This run uses the IHP SG13G2 PDK with a modified .lib file. The gates' delay, capacitance and power values were changed, so the results differ from those of the original IHP SG13G2. The other PDK files (.lef, .gds, wire RC) are unchanged.

<file path="src/rtl/relm_div_seq.sv">
// relm_div_seq: sequencer for the custom divide datapath.
// Walks DIV -> DIVINIT -> DIVLOOP* -> DIVMOD to form an unsigned WD-bit
// quotient and remainder. It owns the accumulator and {D,C,B} state and
// feeds them to the custom unit. Each cycle it registers the unit's
// next-state values. Divide-by-zero bypasses the unit entirely.
module relm_div_seq #(
    parameter int WD  = 32,
    parameter int WOP = 5,
    parameter int WC  = 64
) (
    input  logic               clk,
    input  logic               rst_n,
    input  logic               start_in,
    output logic               ready_out,
    input  logic [WD-1:0]      n_in,
    input  logic [WD-1:0]      den_in,
    output logic               valid_out,
    input  logic               ack_in,
    output logic [WD-1:0]      q_out,
    output logic [WD-1:0]      r_out,
    output logic [WOP-1:0]     op_out,
    output logic               opb_out,
    output logic [WD-1:0]      x_out,
    output logic [WD-1:0]      xb_out,
    output logic [WD-1:0]      a_out,
    output logic [WC+WD-1:0]   cb_out,
    input  logic [WD-1:0]      a_in,
    input  logic [WC+WD-1:0]   cb_in,
    input  logic [WD-1:0]      mul_a_in,
    input  logic [WD-1:0]      mul_x_in,
    output logic [2*WD-1:0]    mul_ax_out
);

    localparam int WI = $clog2(WD);

    // Opcode presented while any divide sub-op is in flight.
    localparam logic [WOP-1:0] OP_ACTIVE = {{(WOP-3){1'b0}}, 3'b101};

    typedef enum logic [2:0] {
        S_IDLE = 3'd0,
        S_DIV  = 3'd1,
        S_INIT = 3'd2,
        S_LOOP = 3'd3,
        S_MOD  = 3'd4,
        S_DONE = 3'd5
    } state_t;

    state_t               state_r, state_s;
    logic [WD-1:0]        a_r, a_s;
    logic [WC+WD-1:0]     cb_r, cb_s;
    logic [WD-1:0]        xb_r, xb_s;
    logic [WD-1:0]        q_r, q_s;
    logic [WD-1:0]        r_r, r_s;
    logic                 valid_r, valid_s;
    logic                 ready_r, ready_s;
    logic [WOP-1:0]       op_r, op_s;
    logic                 opb_r, opb_s;
    logic [WD-1:0]        x_r, x_s;
    logic [WD-1:0]        b_next_s;

    // Index of the highest set bit; B is one-hot, so this is log2(B).
    function automatic logic [WI-1:0] msb_idx(input logic [WD-1:0] v);
        logic [WI-1:0] idx;
        idx = '0;
        for (int i = 0; i < WD; i++) begin
            if (v[i]) begin
                idx = WI'(i);
            end else begin
                idx = idx;
            end
        end
        return idx;
    endfunction

    // x operand carrying a sub-op selector; all other bits are zero.
    function automatic logic [WD-1:0] subop_x(input logic [1:0] sel);
        logic [WD-1:0] v;
        v = '0;
        v[WOP+1:WOP] = sel;
        return v;
    endfunction

    assign b_next_s = cb_in[WD-1:0];

    // Unsigned product the unit consumes during DIVINIT.
    assign mul_ax_out = (2*WD)'(mul_a_in) * (2*WD)'(mul_x_in);

    // Next-state and next-datapath decode for the divide sequence.
    always_comb begin
        state_s = state_r;
        a_s     = a_r;
        cb_s    = cb_r;
        xb_s    = xb_r;
        q_s     = q_r;
        r_s     = r_r;
        case (state_r)
            S_IDLE: begin
                if (start_in && ready_r) begin
                    a_s  = n_in;
                    xb_s = den_in;
                    cb_s = '0;
                    if (den_in == {WD{1'b0}}) begin
                        q_s     = {WD{1'b1}};
                        r_s     = n_in;
                        state_s = S_DONE;
                    end else begin
                        state_s = S_DIV;
                    end
                end else begin
                    state_s = S_IDLE;
                end
            end
            S_DIV: begin
                cb_s = cb_in;
                // Align msb(N) against msb(D) to get the leading quotient bit.
                if (a_in >= b_next_s) begin
                    a_s = a_in >> msb_idx(b_next_s);
                end else begin
                    a_s = '0;
                end
                state_s = S_INIT;
            end
            S_INIT: begin
                a_s  = a_in;
                cb_s = cb_in;
                if (a_in != {WD{1'b0}}) begin
                    state_s = S_LOOP;
                end else begin
                    state_s = S_MOD;
                end
            end
            S_LOOP: begin
                a_s  = a_in;
                cb_s = cb_in;
                if (a_in == {WD{1'b0}}) begin
                    state_s = S_MOD;
                end else begin
                    state_s = S_LOOP;
                end
            end
            S_MOD: begin
                q_s     = b_next_s;
                r_s     = a_in;
                state_s = S_DONE;
            end
            S_DONE: begin
                if (ack_in) begin
                    state_s = S_IDLE;
                end else begin
                    state_s = S_DONE;
                end
            end
            default: begin
                state_s = S_IDLE;
            end
        endcase
    end

    // Unit command and handshake flags for the state being entered, so the
    // registered outputs line up with the state they describe.
    always_comb begin
        op_s    = '0;
        opb_s   = 1'b0;
        x_s     = '0;
        valid_s = (state_s == S_DONE);
        ready_s = (state_s == S_IDLE);
        case (state_s)
            S_DIV: begin
                op_s  = OP_ACTIVE;
                opb_s = 1'b0;
                x_s   = '0;
            end
            S_INIT: begin
                op_s  = OP_ACTIVE;
                opb_s = 1'b1;
                x_s   = subop_x(2'b01);
            end
            S_LOOP: begin
                op_s  = OP_ACTIVE;
                opb_s = 1'b1;
                x_s   = subop_x(2'b10);
            end
            S_MOD: begin
                op_s  = OP_ACTIVE;
                opb_s = 1'b1;
                x_s   = subop_x(2'b11);
            end
            default: begin
                op_s  = '0;
                opb_s = 1'b0;
                x_s   = '0;
            end
        endcase
    end

    // State, datapath and output registers; reset drops everything at once.
    always_ff @(posedge clk or negedge rst_n) begin
        if (!rst_n) begin
            state_r <= S_IDLE;
            a_r     <= '0;
            cb_r    <= '0;
            xb_r    <= '0;
            q_r     <= '0;
            r_r     <= '0;
            valid_r <= 1'b0;
            ready_r <= 1'b1;
            op_r    <= '0;
            opb_r   <= 1'b0;
            x_r     <= '0;
        end else begin
            state_r <= state_s;
            a_r     <= a_s;
            cb_r    <= cb_s;
            xb_r    <= xb_s;
            q_r     <= q_s;
            r_r     <= r_s;
            valid_r <= valid_s;
            ready_r <= ready_s;
            op_r    <= op_s;
            opb_r   <= opb_s;
            x_r     <= x_s;
        end
    end

    assign ready_out = ready_r;
    assign valid_out = valid_r;
    assign q_out     = q_r;
    assign r_out     = r_r;
    assign op_out    = op_r;
    assign opb_out   = opb_r;
    assign x_out     = x_r;
    assign xb_out    = xb_r;
    assign a_out     = a_r;
    assign cb_out    = cb_r;

endmodule

</file>
<file path="config.mk">
export PLATFORM = ihp-sg13g2
export DESIGN_NAME = relm_div_seq
export DESIGN_NICKNAME = d
export VERILOG_FILES = /design/src/rtl/relm_div_seq.sv
export SDC_FILE = /design/constraint.sdc
export NUM_CORES = 2
export LEC_CHECK = 0
export BUFFER_PORTS_ARGS = -buffer_cell sg13g2_buf_2
export CAP_MARGIN = 20
export CORE_ASPECT_RATIO = 1.4
export CORE_MARGIN = 35
export CORE_UTILIZATION = 50
export CTS_CLUSTER_SIZE = 8
export DETAILED_ROUTE_END_ITERATION = 7
export GPL_ROUTABILITY_DRIVEN = 0
export LIB_FILES = /design/modified/sg13g2_stdcell_typ_1p20V_25C.lib
export PLACE_DENSITY_LB_ADDON = 0.2
export SLEW_MARGIN = 15
export SYNTH_ARGS = -nofsm -noshare
export SYNTH_HDL_FRONTEND = slang
export SYNTH_SLANG_ARGS = --single-unit
</file>
<file path="constraint.sdc">
create_clock -name clk -period 7.1 [get_ports clk]
set_input_delay 0.355 -clock clk [delete_from_list [all_inputs] [get_ports clk]]
set_output_delay 0.355 -clock clk [all_outputs]
set_load 0.005 [all_outputs]
</file>
<file path="ihp-sg13g2_excerpts/config.mk">
# Excerpt of ihp-sg13g2/config.mk
# The design's config.mk overrides what is set with ?=.
export DONT_USE_CELLS += \
sg13g2_lgcp_1 \
sg13g2_sighold \
sg13g2_slgcp_1 \
sg13g2_dfrbp_2
export IO_PLACER_V ?= Metal2
export IO_PLACER_H ?= Metal3
export CORE_MARGIN ?= 17.5
export PLACE_DENSITY ?= 0.65
export MIN_ROUTING_LAYER    ?= Metal2
export MAX_ROUTING_LAYER    ?= Metal5
</file>
<file path="ihp-sg13g2_excerpts/tech.lef">
# Excerpt of ihp-sg13g2/lef/sg13g2_tech.lef
LAYER Metal2
  TYPE ROUTING ;
  DIRECTION VERTICAL ;
  PITCH 0.48 ;
  WIDTH 0.20 ;
END Metal2
LAYER Metal3
  TYPE ROUTING ;
  DIRECTION HORIZONTAL ;
  PITCH 0.42 ;
  WIDTH 0.20 ;
END Metal3
LAYER Metal4
  TYPE ROUTING ;
  DIRECTION VERTICAL ;
  PITCH 0.48 ;
  WIDTH 0.20 ;
END Metal4
LAYER Metal5
  TYPE ROUTING ;
  DIRECTION HORIZONTAL ;
  PITCH 0.42 ;
  WIDTH 0.20 ;
END Metal5
# Excerpt of ihp-sg13g2/lef/sg13g2_stdcell.lef
SITE CoreSite
  CLASS CORE ;
  SIZE 0.48 BY 3.78 ;
END CoreSite
</file>
<file path="ihp-sg13g2_excerpts/setRC.tcl">
# Excerpt of ihp-sg13g2/setRC.tcl
# Resistance in kohm and capacitance in pF, per um of wire. Final timing uses extracted values instead.
set_layer_rc -layer Metal2 -resistance 2.53519E-03 -capacitance 1.69121E-04
set_layer_rc -layer Metal3 -resistance 1.54329E-03 -capacitance 1.82832E-04
set_layer_rc -layer Metal4 -resistance 6.31424E-04 -capacitance 1.66454E-04
set_layer_rc -layer Metal5 -resistance 6.84051E-04 -capacitance 8.57431E-05
set_wire_rc -signal -resistance 2.07259E-03 -capacitance 1.73072E-04
set_wire_rc -clock -resistance 2.48603E-03 -capacitance 1.44812E-04
</file>
<file path="ihp-sg13g2_excerpts/modified/cells.lib">
/* Modified .lib (not the original IHP SG13G2 values) */
/* An excerpt, not the whole library; the values are the modified ones that the flow read. Cells:
   for some kinds of gate, the type with the most total area after synthesis. It also covers part of
   the worst setup path after synthesis. Delay tables are given for some arcs of that path, cut to
   the rows and columns near its slews and loads. Where several tables fit an arc's edges, the
   slowest sets its delay; tables that set no delay on this path are left out. The other tables are
   samples, cut to their first index points. Other cells, attributes and tables are omitted. */
/* /design/modified/sg13g2_stdcell_typ_1p20V_25C.lib (modified) */
library (sg13g2_stdcell_typ_1p20V_25C) {
  delay_model : table_lookup;
  capacitive_load_unit (1,pf);
  leakage_power_unit : "1pW";
  time_unit : "1ns";
  voltage_unit : "1V";
  nom_voltage : 1.2;
  power_lut_template (POWER_7x7ds1) {
    variable_1 : input_transition_time;
    variable_2 : total_output_net_capacitance;
  }
  lu_table_template (TIMING_DELAY_7x7ds1) {
    variable_1 : input_net_transition;
    variable_2 : total_output_net_capacitance;
  }
  power_lut_template (passive_POWER_7x1ds1) {
    variable_1 : input_transition_time;
  }
  cell (sg13g2_a21oi_1) {
    area : 9.072;
    cell_leakage_power : 40.0669;
    pin (Y) {
      direction : "output";
      function : "!((A1*A2)+B1)";
    }
    pin (A1) {
      direction : "input";
      capacitance : 0.00346601;
    }
    pin (A2) {
      direction : "input";
      capacitance : 0.00350691;
    }
    pin (B1) {
      direction : "input";
      capacitance : 0.00331003;
    }
  }
  cell (sg13g2_a21oi_2) {
    area : 14.5152;
    pin (Y) {
      direction : "output";
      function : "!((A1*A2)+B1)";
      timing () {
        related_pin : "B1";
        timing_sense : negative_unate;
        timing_type : combinational;
        when : "(A1 * !A2)";
        cell_rise (TIMING_DELAY_7x7ds1) {
          index_1 ("0.0186, 0.0966, 0.174");
          index_2 ("0.001, 0.0468");
          values ( \
            "0.0566809, 0.249849", \
            "0.0931366, 0.299532", \
            "0.114448, 0.347332" \
          );
        }
      }
    }
    pin (A1) {
      direction : "input";
      capacitance : 0.006685;
    }
    pin (A2) {
      direction : "input";
      capacitance : 0.00699232;
    }
    pin (B1) {
      direction : "input";
      capacitance : 0.00648613;
    }
  }
  cell (sg13g2_and2_1) {
    area : 9.072;
    cell_leakage_power : 48.1635;
    pin (X) {
      direction : "output";
      function : "(A*B)";
      timing () {
        related_pin : "A";
        timing_sense : positive_unate;
        timing_type : combinational;
        cell_rise (TIMING_DELAY_7x7ds1) {
          index_1 ("0.0186, 0.0966, 0.174");
          index_2 ("0.001, 0.0234");
          values ( \
            "0.0769051, 0.156695", \
            "0.114245, 0.195164", \
            "0.138749, 0.220626" \
          );
        }
      }
    }
    pin (A) {
      direction : "input";
      capacitance : 0.00320363;
    }
    pin (B) {
      direction : "input";
      capacitance : 0.00319551;
    }
  }
  cell (sg13g2_buf_4) {
    area : 14.5152;
    pin (X) {
      direction : "output";
      function : "A";
      timing () {
        related_pin : "A";
        timing_sense : positive_unate;
        timing_type : combinational;
        cell_rise (TIMING_DELAY_7x7ds1) {
          index_1 ("0.0186, 0.0966");
          index_2 ("0.001, 0.0936, 0.156");
          values ( \
            "0.0928301, 0.191878, 0.249547", \
            "0.147456, 0.248054, 0.305423" \
          );
        }
      }
    }
    pin (A) {
      direction : "input";
      capacitance : 0.00373917;
    }
  }
  cell (sg13g2_buf_8) {
    area : 23.5872;
    cell_leakage_power : 256.295;
    pin (X) {
      direction : "output";
      function : "A";
    }
    pin (A) {
      direction : "input";
      capacitance : 0.00865144;
    }
  }
  cell (sg13g2_dfrbpq_1) {
    area : 48.9888;
    cell_leakage_power : 321.625;
    pin (Q) {
      direction : "output";
      function : "IQ";
      timing () {
        related_pin : "CLK";
        timing_sense : non_unate;
        timing_type : rising_edge;
        cell_rise (TIMING_DELAY_7x7ds1) {
          index_1 ("0.0186, 0.0966, 0.174");
          index_2 ("0.001, 0.0234, 0.039");
          values ( \
            "0.173506, 0.245927, 0.294008", \
            "0.21521, 0.288269, 0.336479", \
            "0.243703, 0.316628, 0.364825" \
          );
        }
      }
    }
    pin (CLK) {
      direction : "input";
      capacitance : 0.00332362;
      internal_power () {
        rise_power (passive_POWER_7x1ds1) {
          index_1 ("0.0186, 0.0966, 0.174");
          values ( \
            "0.0113782, 0.0109803, 0.0110075" \
          );
        }
      }
    }
    pin (D) {
      direction : "input";
      capacitance : 0.00170354;
    }
    pin (RESET_B) {
      direction : "input";
      capacitance : 0.00610399;
    }
    ff (IQ,IQN) {
      clear : "RESET_B'";
      clocked_on : "CLK";
      next_state : "D";
    }
  }
  cell (sg13g2_inv_1) {
    area : 5.4432;
    cell_leakage_power : 30.2415;
    pin (Y) {
      direction : "output";
      function : "!(A)";
      timing () {
        related_pin : "A";
        timing_sense : negative_unate;
        timing_type : combinational;
        cell_rise (TIMING_DELAY_7x7ds1) {
          index_1 ("0.0186, 0.0966, 0.174");
          index_2 ("0.001, 0.0234");
          values ( \
            "0.0199478, 0.08235", \
            "0.0386384, 0.123558", \
            "0.0479755, 0.156199" \
          );
        }
      }
    }
    pin (A) {
      direction : "input";
      capacitance : 0.00298215;
    }
  }
  cell (sg13g2_mux2_1) {
    area : 18.144;
    cell_leakage_power : 128.096;
    pin (X) {
      direction : "output";
      function : "(!S*A0)+(S*A1)";
      timing () {
        related_pin : "S";
        timing_sense : negative_unate;
        timing_type : combinational;
        when : "(A0 * !A1)";
        cell_fall (TIMING_DELAY_7x7ds1) {
          index_1 ("0.174, 0.3294");
          index_2 ("0.001, 0.0234");
          values ( \
            "0.249313, 0.334307", \
            "0.288679, 0.373794" \
          );
        }
      }
    }
    pin (A0) {
      direction : "input";
      capacitance : 0.0035591;
    }
    pin (A1) {
      direction : "input";
      capacitance : 0.0036923;
    }
    pin (S) {
      direction : "input";
      capacitance : 0.0064644;
    }
  }
  cell (sg13g2_nand2_1) {
    area : 7.2576;
    cell_leakage_power : 34.9356;
    pin (Y) {
      direction : "output";
      function : "!(A*B)";
      internal_power () {
        related_pin : "B";
        rise_power (POWER_7x7ds1) {
          index_1 ("0.0186, 0.0966, 0.174");
          index_2 ("0.001, 0.0234");
          values ( \
            "0.00149616, 0.00160932", \
            "0.00137915, 0.00150491", \
            "0.00146838, 0.00145761" \
          );
        }
      }
    }
    pin (A) {
      direction : "input";
      capacitance : 0.00337654;
    }
    pin (B) {
      direction : "input";
      capacitance : 0.0034844;
    }
  }
  cell (sg13g2_nand2_2) {
    area : 10.8864;
    pin (Y) {
      direction : "output";
      function : "!(A*B)";
      timing () {
        related_pin : "A";
        timing_sense : negative_unate;
        timing_type : combinational;
        cell_fall (TIMING_DELAY_7x7ds1) {
          index_1 ("0.0186, 0.0966, 0.174");
          index_2 ("0.001, 0.0468, 0.078");
          values ( \
            "0.0283142, 0.131057, 0.198885", \
            "0.0496375, 0.173283, 0.241935", \
            "0.0616686, 0.20996, 0.282824" \
          );
        }
      }
    }
    pin (A) {
      direction : "input";
      capacitance : 0.0065422;
    }
    pin (B) {
      direction : "input";
      capacitance : 0.00668436;
    }
  }
  cell (sg13g2_nor2_1) {
    area : 7.2576;
    cell_leakage_power : 48.0956;
    pin (Y) {
      direction : "output";
      function : "!(A+B)";
    }
    pin (A) {
      direction : "input";
      capacitance : 0.00261498;
    }
    pin (B) {
      direction : "input";
      capacitance : 0.00251039;
    }
  }
  cell (sg13g2_nor4_2) {
    area : 21.7728;
    pin (Y) {
      direction : "output";
      function : "!(A+B+C+D)";
      timing () {
        related_pin : "A";
        timing_sense : negative_unate;
        timing_type : combinational;
        cell_rise (TIMING_DELAY_7x7ds1) {
          index_1 ("0.0186, 0.0966");
          index_2 ("0.001, 0.0468");
          values ( \
            "0.165694, 0.57531", \
            "0.203623, 0.614059" \
          );
        }
      }
    }
    pin (A) {
      direction : "input";
      capacitance : 0.00495264;
    }
    pin (B) {
      direction : "input";
      capacitance : 0.00491676;
    }
    pin (C) {
      direction : "input";
      capacitance : 0.00487797;
    }
    pin (D) {
      direction : "input";
      capacitance : 0.00475921;
    }
  }
  cell (sg13g2_o21ai_1) {
    area : 9.072;
    cell_leakage_power : 60.7872;
    pin (Y) {
      direction : "output";
      function : "!((A1+A2)*B1)";
      timing () {
        related_pin : "A2";
        timing_sense : negative_unate;
        timing_type : combinational;
        cell_rise (TIMING_DELAY_7x7ds1) {
          index_1 ("0.0186, 0.0966, 0.174");
          index_2 ("0.001, 0.0234, 0.039");
          values ( \
            "0.0619928, 0.229346, 0.34316", \
            "0.0931712, 0.267112, 0.381299", \
            "0.115055, 0.304003, 0.418654" \
          );
        }
      }
    }
    pin (A1) {
      direction : "input";
      capacitance : 0.00438302;
    }
    pin (A2) {
      direction : "input";
      capacitance : 0.00434278;
    }
    pin (B1) {
      direction : "input";
      capacitance : 0.00417252;
    }
  }
  cell (sg13g2_or2_1) {
    area : 9.072;
    cell_leakage_power : 57.4475;
    pin (X) {
      direction : "output";
      function : "(A+B)";
      timing () {
        related_pin : "A";
        timing_sense : positive_unate;
        timing_type : combinational;
        cell_rise (TIMING_DELAY_7x7ds1) {
          index_1 ("0.0186, 0.0966, 0.174");
          index_2 ("0.001, 0.0234");
          values ( \
            "0.059185, 0.128458", \
            "0.0982069, 0.168029", \
            "0.123372, 0.194107" \
          );
        }
      }
    }
    pin (A) {
      direction : "input";
      capacitance : 0.00219719;
    }
    pin (B) {
      direction : "input";
      capacitance : 0.00204444;
    }
  }
  cell (sg13g2_tielo) {
    area : 7.2576;
    cell_leakage_power : 23.1392;
    pin (L_LO) {
      direction : "output";
      function : "0";
    }
  }
  cell (sg13g2_xnor2_1) {
    area : 14.5152;
    cell_leakage_power : 77.9068;
    pin (Y) {
      direction : "output";
      function : "!(A^B)";
      internal_power () {
        related_pin : "B";
        rise_power (POWER_7x7ds1) {
          index_1 ("0.0186, 0.0966");
          index_2 ("0.001, 0.0234, 0.039");
          values ( \
            "0.00620463, 0.00617885, 0.00603808", \
            "0.00594163, 0.00606459, 0.00603471" \
          );
        }
      }
    }
    pin (A) {
      direction : "input";
      capacitance : 0.00640884;
    }
    pin (B) {
      direction : "input";
      capacitance : 0.00580067;
    }
  }
  cell (sg13g2_xor2_1) {
    area : 14.5152;
    pin (X) {
      direction : "output";
      function : "(A^B)";
      timing () {
        related_pin : "B";
        timing_sense : positive_unate;
        timing_type : combinational;
        when : "!A";
        cell_rise (TIMING_DELAY_7x7ds1) {
          index_1 ("0.0186, 0.0966, 0.174, 0.3294");
          index_2 ("0.0234, 0.039");
          values ( \
            "0.217581, 0.312672", \
            "0.253415, 0.349311", \
            "0.276278, 0.372163", \
            "0.310258, 0.406372" \
          );
        }
      }
    }
    pin (A) {
      direction : "input";
      capacitance : 0.00654961;
    }
    pin (B) {
      direction : "input";
      capacitance : 0.0058546;
    }
  }
}
</file>
# results with the modified .lib
# Word level (Yosys, flattened, before mapping)
# Cells that the tools add are included.
# word_totals
regBits	267
inputBits	260
out_inout_bits	328
# op_classes
n_mul	1
order_cmp	1
eq_ne	12
shift	1
n_mux	53
n_reduce_logical	17
# ops
op	count
2-to-1 mux 32 bit	6
case mux 96 bit (2 select lines)	1
2-to-1 mux 5 bit	32
case mux 32 bit (2 select lines)	2
2-to-1 mux 96 bit	1
case mux 32 bit (3 select lines)	1
logical NOT 32 bit	2
multiplier 32 x 32 -> 64 bit	1
greater-or-equal comparator 32 bit	1
nonzero test 32 bit	1
right shift 32 x 5 -> 32 bit	1
case mux 7 bit (3 select lines)	1
2-to-1 mux 3 bit	6
case mux 3 bit (6 select lines)	1
== test 3 x 2 -> 1 bit (second input constant)	4
== test 3 bit (second input constant)	4
== test 3 x 1 -> 1 bit (second input constant)	2
logical NOT 3 bit	2
AND reduction 2 bit	3
OR reduction 3 bit	2
!= test 2 bit (second input constant)	2
nonzero test 2 bit	2
OR reduction 4 bit	1
AND reduction 3 bit	1
4 further kinds	5

# Logic depth before layout (Yosys ltp)
# logic_depth
depth_word	36
depth_mapped	43

# Worst setup path before layout
# OpenSTA, ideal clock, no wires.
# synth_path
path_kind	input -> output
from	input port mul_a_in[7]
to	output port mul_ax_out[63]
t_arrival_ns	6.244
t_required_ns	6.745
path_slack_ns	0.501
stages	37
path_cell_list	buf_8 -> buf_8 -> buf_16 -> buf_16 -> nand2_2 -> o21ai_1 -> nand2_2 -> xor2_1 -> xnor2_1 -> xor2_1 -> mux2_1 -> nor4_2 -> a22oi_1 -> or2_1 -> buf_8 -> xnor2_1 -> buf_4 -> mux2_1 -> a221oi_1 -> a22oi_1 -> or3_1 -> and2_2 -> buf_8 -> xnor2_1 -> or4_1 -> a21oi_2 -> o21ai_1 -> a21oi_2 -> a21oi_2 -> o21ai_1 -> buf_4 -> a221oi_1 -> o21ai_1 -> a22oi_1 -> a21oi_2 -> o21ai_1 -> a221oi_1
# synth_between
elab_chain_len	1
# synth_lines
item	line	rtl
from (decl)	29	input logic [WD-1:0] mul_a_in,
multiplier 32 x 32 -> 64 bit	86	assign mul_ax_out = (2*WD)'(mul_a_in) * (2*WD)'(mul_x_in);
to (decl)	31	output logic [2*WD-1:0] mul_ax_out
# Every way passes these cells.

# Worst setup path in the final report
# layout_path
from	input port mul_a_in[4]
to	output port mul_ax_out[29]
# The elaborated chain is that of the path after synthesis.

# Use of the excerpt's cells after synthesis
# synth_cells_by_type
cell_type	count	area_um2
xnor2_1	1434	20814.8
nand2_1	1583	11488.8
dfrbpq_1	233	11414.4
o21ai_1	929	8427.9
xor2_1	440	6386.7
a21oi_1	528	4790.0
buf_8	189	4458.0
nor2_1	591	4289.2
mux2_1	177	3211.5
and2_1	250	2268.0
or2_1	224	2032.1
buf_4	128	1857.9
inv_1	342	1861.6
a21oi_2	21	304.8
nor4_2	7	152.4
nand2_2	8	87.1
tielo	1	7.3
types not in the excerpt (23)	2502	25678.5
all cells	9587	109531.0

# Slew, load and delay along the worst setup path after synthesis
# OpenSTA, ideal clock, no wires.
# synth_launch
path_kind	input -> output
input_arrival_ns	0.3550
# synth_path_arcs
cell_type	pins	edges	input_transition_ns	output_load_pF	cell_delay_ns
buf_8	A to X	rise to rise	0.0000	0.0161	0.0691
buf_8	A to X	rise to rise	0.0272	0.0498	0.1037
buf_16	A to X	rise to rise	0.0502	0.0546	0.1073
buf_16	A to X	rise to rise	0.0378	0.0385	0.0952
nand2_2	A to Y	rise to fall	0.0320	0.0132	0.0603
o21ai_1	A2 to Y	fall to rise	0.0568	0.0070	0.1227
nand2_2	B to Y	rise to fall	0.1157	0.0118	0.0901
xor2_1	A to X	fall to fall	0.0577	0.0058	0.1235
xnor2_1	B to Y	fall to rise	0.0791	0.0125	0.1503
xor2_1	B to X	rise to rise	0.1481	0.0314	0.3175
mux2_1	S to X	rise to fall	0.3035	0.0073	0.3061
nor4_2	A to Y	fall to rise	0.0627	0.0129	0.2939
[13 not listed]	n/a	n/a	n/a	n/a	n/a
a21oi_2	B1 to Y	fall to rise	0.0556	0.0072	0.1008
o21ai_1	A2 to Y	rise to fall	0.0902	0.0102	0.1103
a21oi_2	A2 to Y	fall to rise	0.0930	0.0132	0.1613
a21oi_2	A1 to Y	rise to fall	0.1237	0.0149	0.1491
o21ai_1	A1 to Y	fall to rise	0.1100	0.0039	0.1267
buf_4	A to X	rise to rise	0.0872	0.0159	0.1570
a221oi_1	B2 to Y	rise to fall	0.0471	0.0106	0.1450
o21ai_1	A2 to Y	fall to rise	0.1622	0.0137	0.2172
a22oi_1	B1 to Y	rise to fall	0.1938	0.0069	0.1638
a21oi_2	A2 to Y	fall to rise	0.1399	0.0080	0.1549
o21ai_1	A2 to Y	rise to fall	0.0984	0.0034	0.0786
a221oi_1	B1 to Y	fall to rise	0.0582	0.0050	0.2046
# synth_path_end
t_arrival_ns	6.2439
t_required_ns	6.7450
path_slack_ns	0.5011

# results with the modified .lib
==> reports/qor.yml <==
outcome: "complete, but fails checks"
violations: "negative setup slack"
crit_path_end_kind: "output port"
synth_compound_area_frac: 0.195
cts-root-buf: "buf_16"
use_metal3: 0.179
grt_max_degree: 9
setup_viol: 20
grt_pass1_vias: 66900
wl_per_cell_um: 24.0
syn2layout_area_growth_pct: 24.2
drt_iter0_drc: 5371
clkSinkCount: 233
drv_slew: 0
ys_seq_elements: 233
vias: 75400
hp-start: "cb_in[95]"
synth_comb_area_leader: "simple AND/OR/NAND/NOR gates"
crit_required_ps: 6740
cts_buffer_depth: 3
overflow: 0
fp.dieArea_um2: 290000
nFillCells: 12400
grt_use_metal4: 0.00978
synth_mux_area_frac: 0.0297
r2r_slack_ps: 3530
numPortBuffers: 554
final_nets: 13000
hold_path_class: "input pin to register"
start_util: 0.505
placementRows: 145
vias_per_cell: 5.93
grt_pass1_wl_mm: 453
synth_top_cell_by_area: "xnor2_1"
syn_inst: 9587
grtUsagemetal2: 0.336
grt_usage: 0.127
synthXorXnorAreaFrac: 0.248
antenna_left: 0
synthTopCellsByArea: "xnor2_1, nand2_1, dfrbpq_1"
worstSetupStartpointType: "input pin"
multi_input_area_um2: 84800
regArea_um2: 11400
core_area_um2: 217000
worst_slack_ps: -835
worst_clock_skew_ps: 27.2
die_w_um: 466
drive_above_1_share: 0.108
fin_cells: 12700
wl_metal2_mm: 159
syn_avg_cell_area_um2: 11.4
wl_mm: 305
crit_path_max_fanout: 8
maxSlewHeadroom: 0.470
period_needed_ps: 7930
taps: 0
ys.flop_type: "dfrbpq_1"
r2r-end: "q_out[27]"
clock_latency_ps: 380
max_stage_delay_ps: 350
cts_tree: "built"
syn_area_um2: 110000
timing.rr.start: "state_r[0]"
path_class: "input pin to output port"
rsz0062_at_grt: "true"
cp.arrival_ps: 7580
synth-simple-area-share: 0.294
yosysMostFrequentCell: "nand2_1"
yosysUniqueCellTypes: 40
yosys-top-cells-count: "nand2_1, xnor2_1, o21ai_1, nor2_1, a21oi_1"
clock.fmax_mhz: 126
hold_viol: 0
whs_ps: 233
cp_slowest_cell: "a221oi_1"
rr_worst_depth: 8
die_y_um: 624
synth_top_cell_area_share: 0.190
dpl.hpwl_mm: 265
seq_area_frac_synth: 0.104
metal4_length_mm: 27.4
postCtsHoldBufs: 0
dr.pass1.iters: 5
wl_metal3_mm: 119
ios: 588
drv_fanout: 0
diodes: 0
fin_crit_sh: 1.12
cts_max_level: 3
hold_path_end: "cb_out[95]"
top_usage_layer: "Metal2"
drc: 0
yosysWarnings: 1
path_clk_slew_ps: 30
cts_buffers: 39
max-cap-violations: 0
min_path_cells: 3
antenna_found_initial: 0
worst_pin_slew_ps: 1330
dp_cells: 12400
cp_common_cell: "buf_1"
timing repair:
item	CTS	global route
pin swaps	123	247
setup buffers	86	202
endpoints found under the setup margin	26	31
gates resized for setup	100	248
metal layers:
layer / up-vias / part of all wire
Metal3: 3433 / 0.39
Metal2: 33700 / 0.52
Metal5: - / 0.00098
Metal1: 38200 / -
Metal4: 33 / 0.090
area by class of cell:
type                            count  area share
Multi-Input combinational cell   7996       0.623
Timing Repair Buffer             4063       0.264
Sequential cell                   233      0.0839
Clock buffer                       42      0.0138
Inverter                          342      0.0137
Tie cell                           33     0.00176
Clock inverter                      1    0.000133
flip-flops by register name, summed over array words and instances, names as in the netlist:
name,cells
cb_out,96
a_out,32
q_out,32
r_out,32
xb_out,32
state_r,3
x_out,2
op_out,1
opb_out,1
ready_out,1
valid_out,1
through the flow:
| step | area (um^2) | setup slack, ps | util | TNS [ps] |
|---|---|---|---|---|
| 5_1_grt | 136000 | -1410 | 0.628 | -22590 |
| 4_1_cts | 133000 | -727 | 0.614 | -6530 |
| 6_report | 136000 | -835 | 0.628 | -8620 |
| 3_3_place_gp | 130000 | -993 | 0.600 | -11350 |
| 2_1_floorplan | 110000 | 501 | - | 0 |
| 3_5_place_dp | 130000 | -1180 | 0.600 | -14870 |
kinds of logic (layout without fill, tap and decap cells):
kind of cell / after synthesis / after routing
xor gates and xnor gates: 1874 / 1874
and+or+nand+nor: 3808 / 3808
AOI/OAI and AO/OA: 2136 / 2136
other: 1 / 33
DFF: 233 / 233
muxes: 178 / 178
buffers and inverters: 1357 / 4448
worst max path at each step:
stage,from,to,slack (ps)
4_1_cts,mul_a_in[8],mul_ax_out[63],-730
5_1_grt,mul_x_in[9],mul_ax_out[29],-1410
2_1_floorplan,mul_a_in[7],mul_ax_out[63],500
6_report,mul_a_in[4],mul_ax_out[29],-830
3_3_place_gp,mul_a_in[3],mul_ax_out[62],-990
3_5_place_dp,mul_x_in[7],mul_ax_out[62],-1180
cells in the final DEF (no fill, tap or decap), drive strengths merged, types with 178 or more instances in the layout:
| master | netlist | routed |
|---|---|---|
| inv | 342 | 343 |
| a21oi | 549 | 549 |
| nand4 | 246 | 246 |
| buf | 1015 | 4105 |
| a21o | 205 | 205 |
| nor2 | 601 | 601 |
| xor2 | 440 | 440 |
| a22oi | 355 | 355 |
| dfrbpq | 233 | 233 |
| o21ai | 929 | 929 |
| or2 | 224 | 224 |
| xnor2 | 1434 | 1434 |
| nand2 | 1591 | 1591 |
| and2 | 251 | 251 |
| nand3 | 178 | 178 |
worst max-delay path, delay by kind of cell:
kind            cells  cell delay, ps
buf+inv            27            3130
xor+xnor            4             670
compound gates     11            2310
simple gates        6             850
mux                 1             250
Power is left out: the tool's default activity adds up to more than one toggle a clock period on the data nets, which glitch-free logic cannot reach.
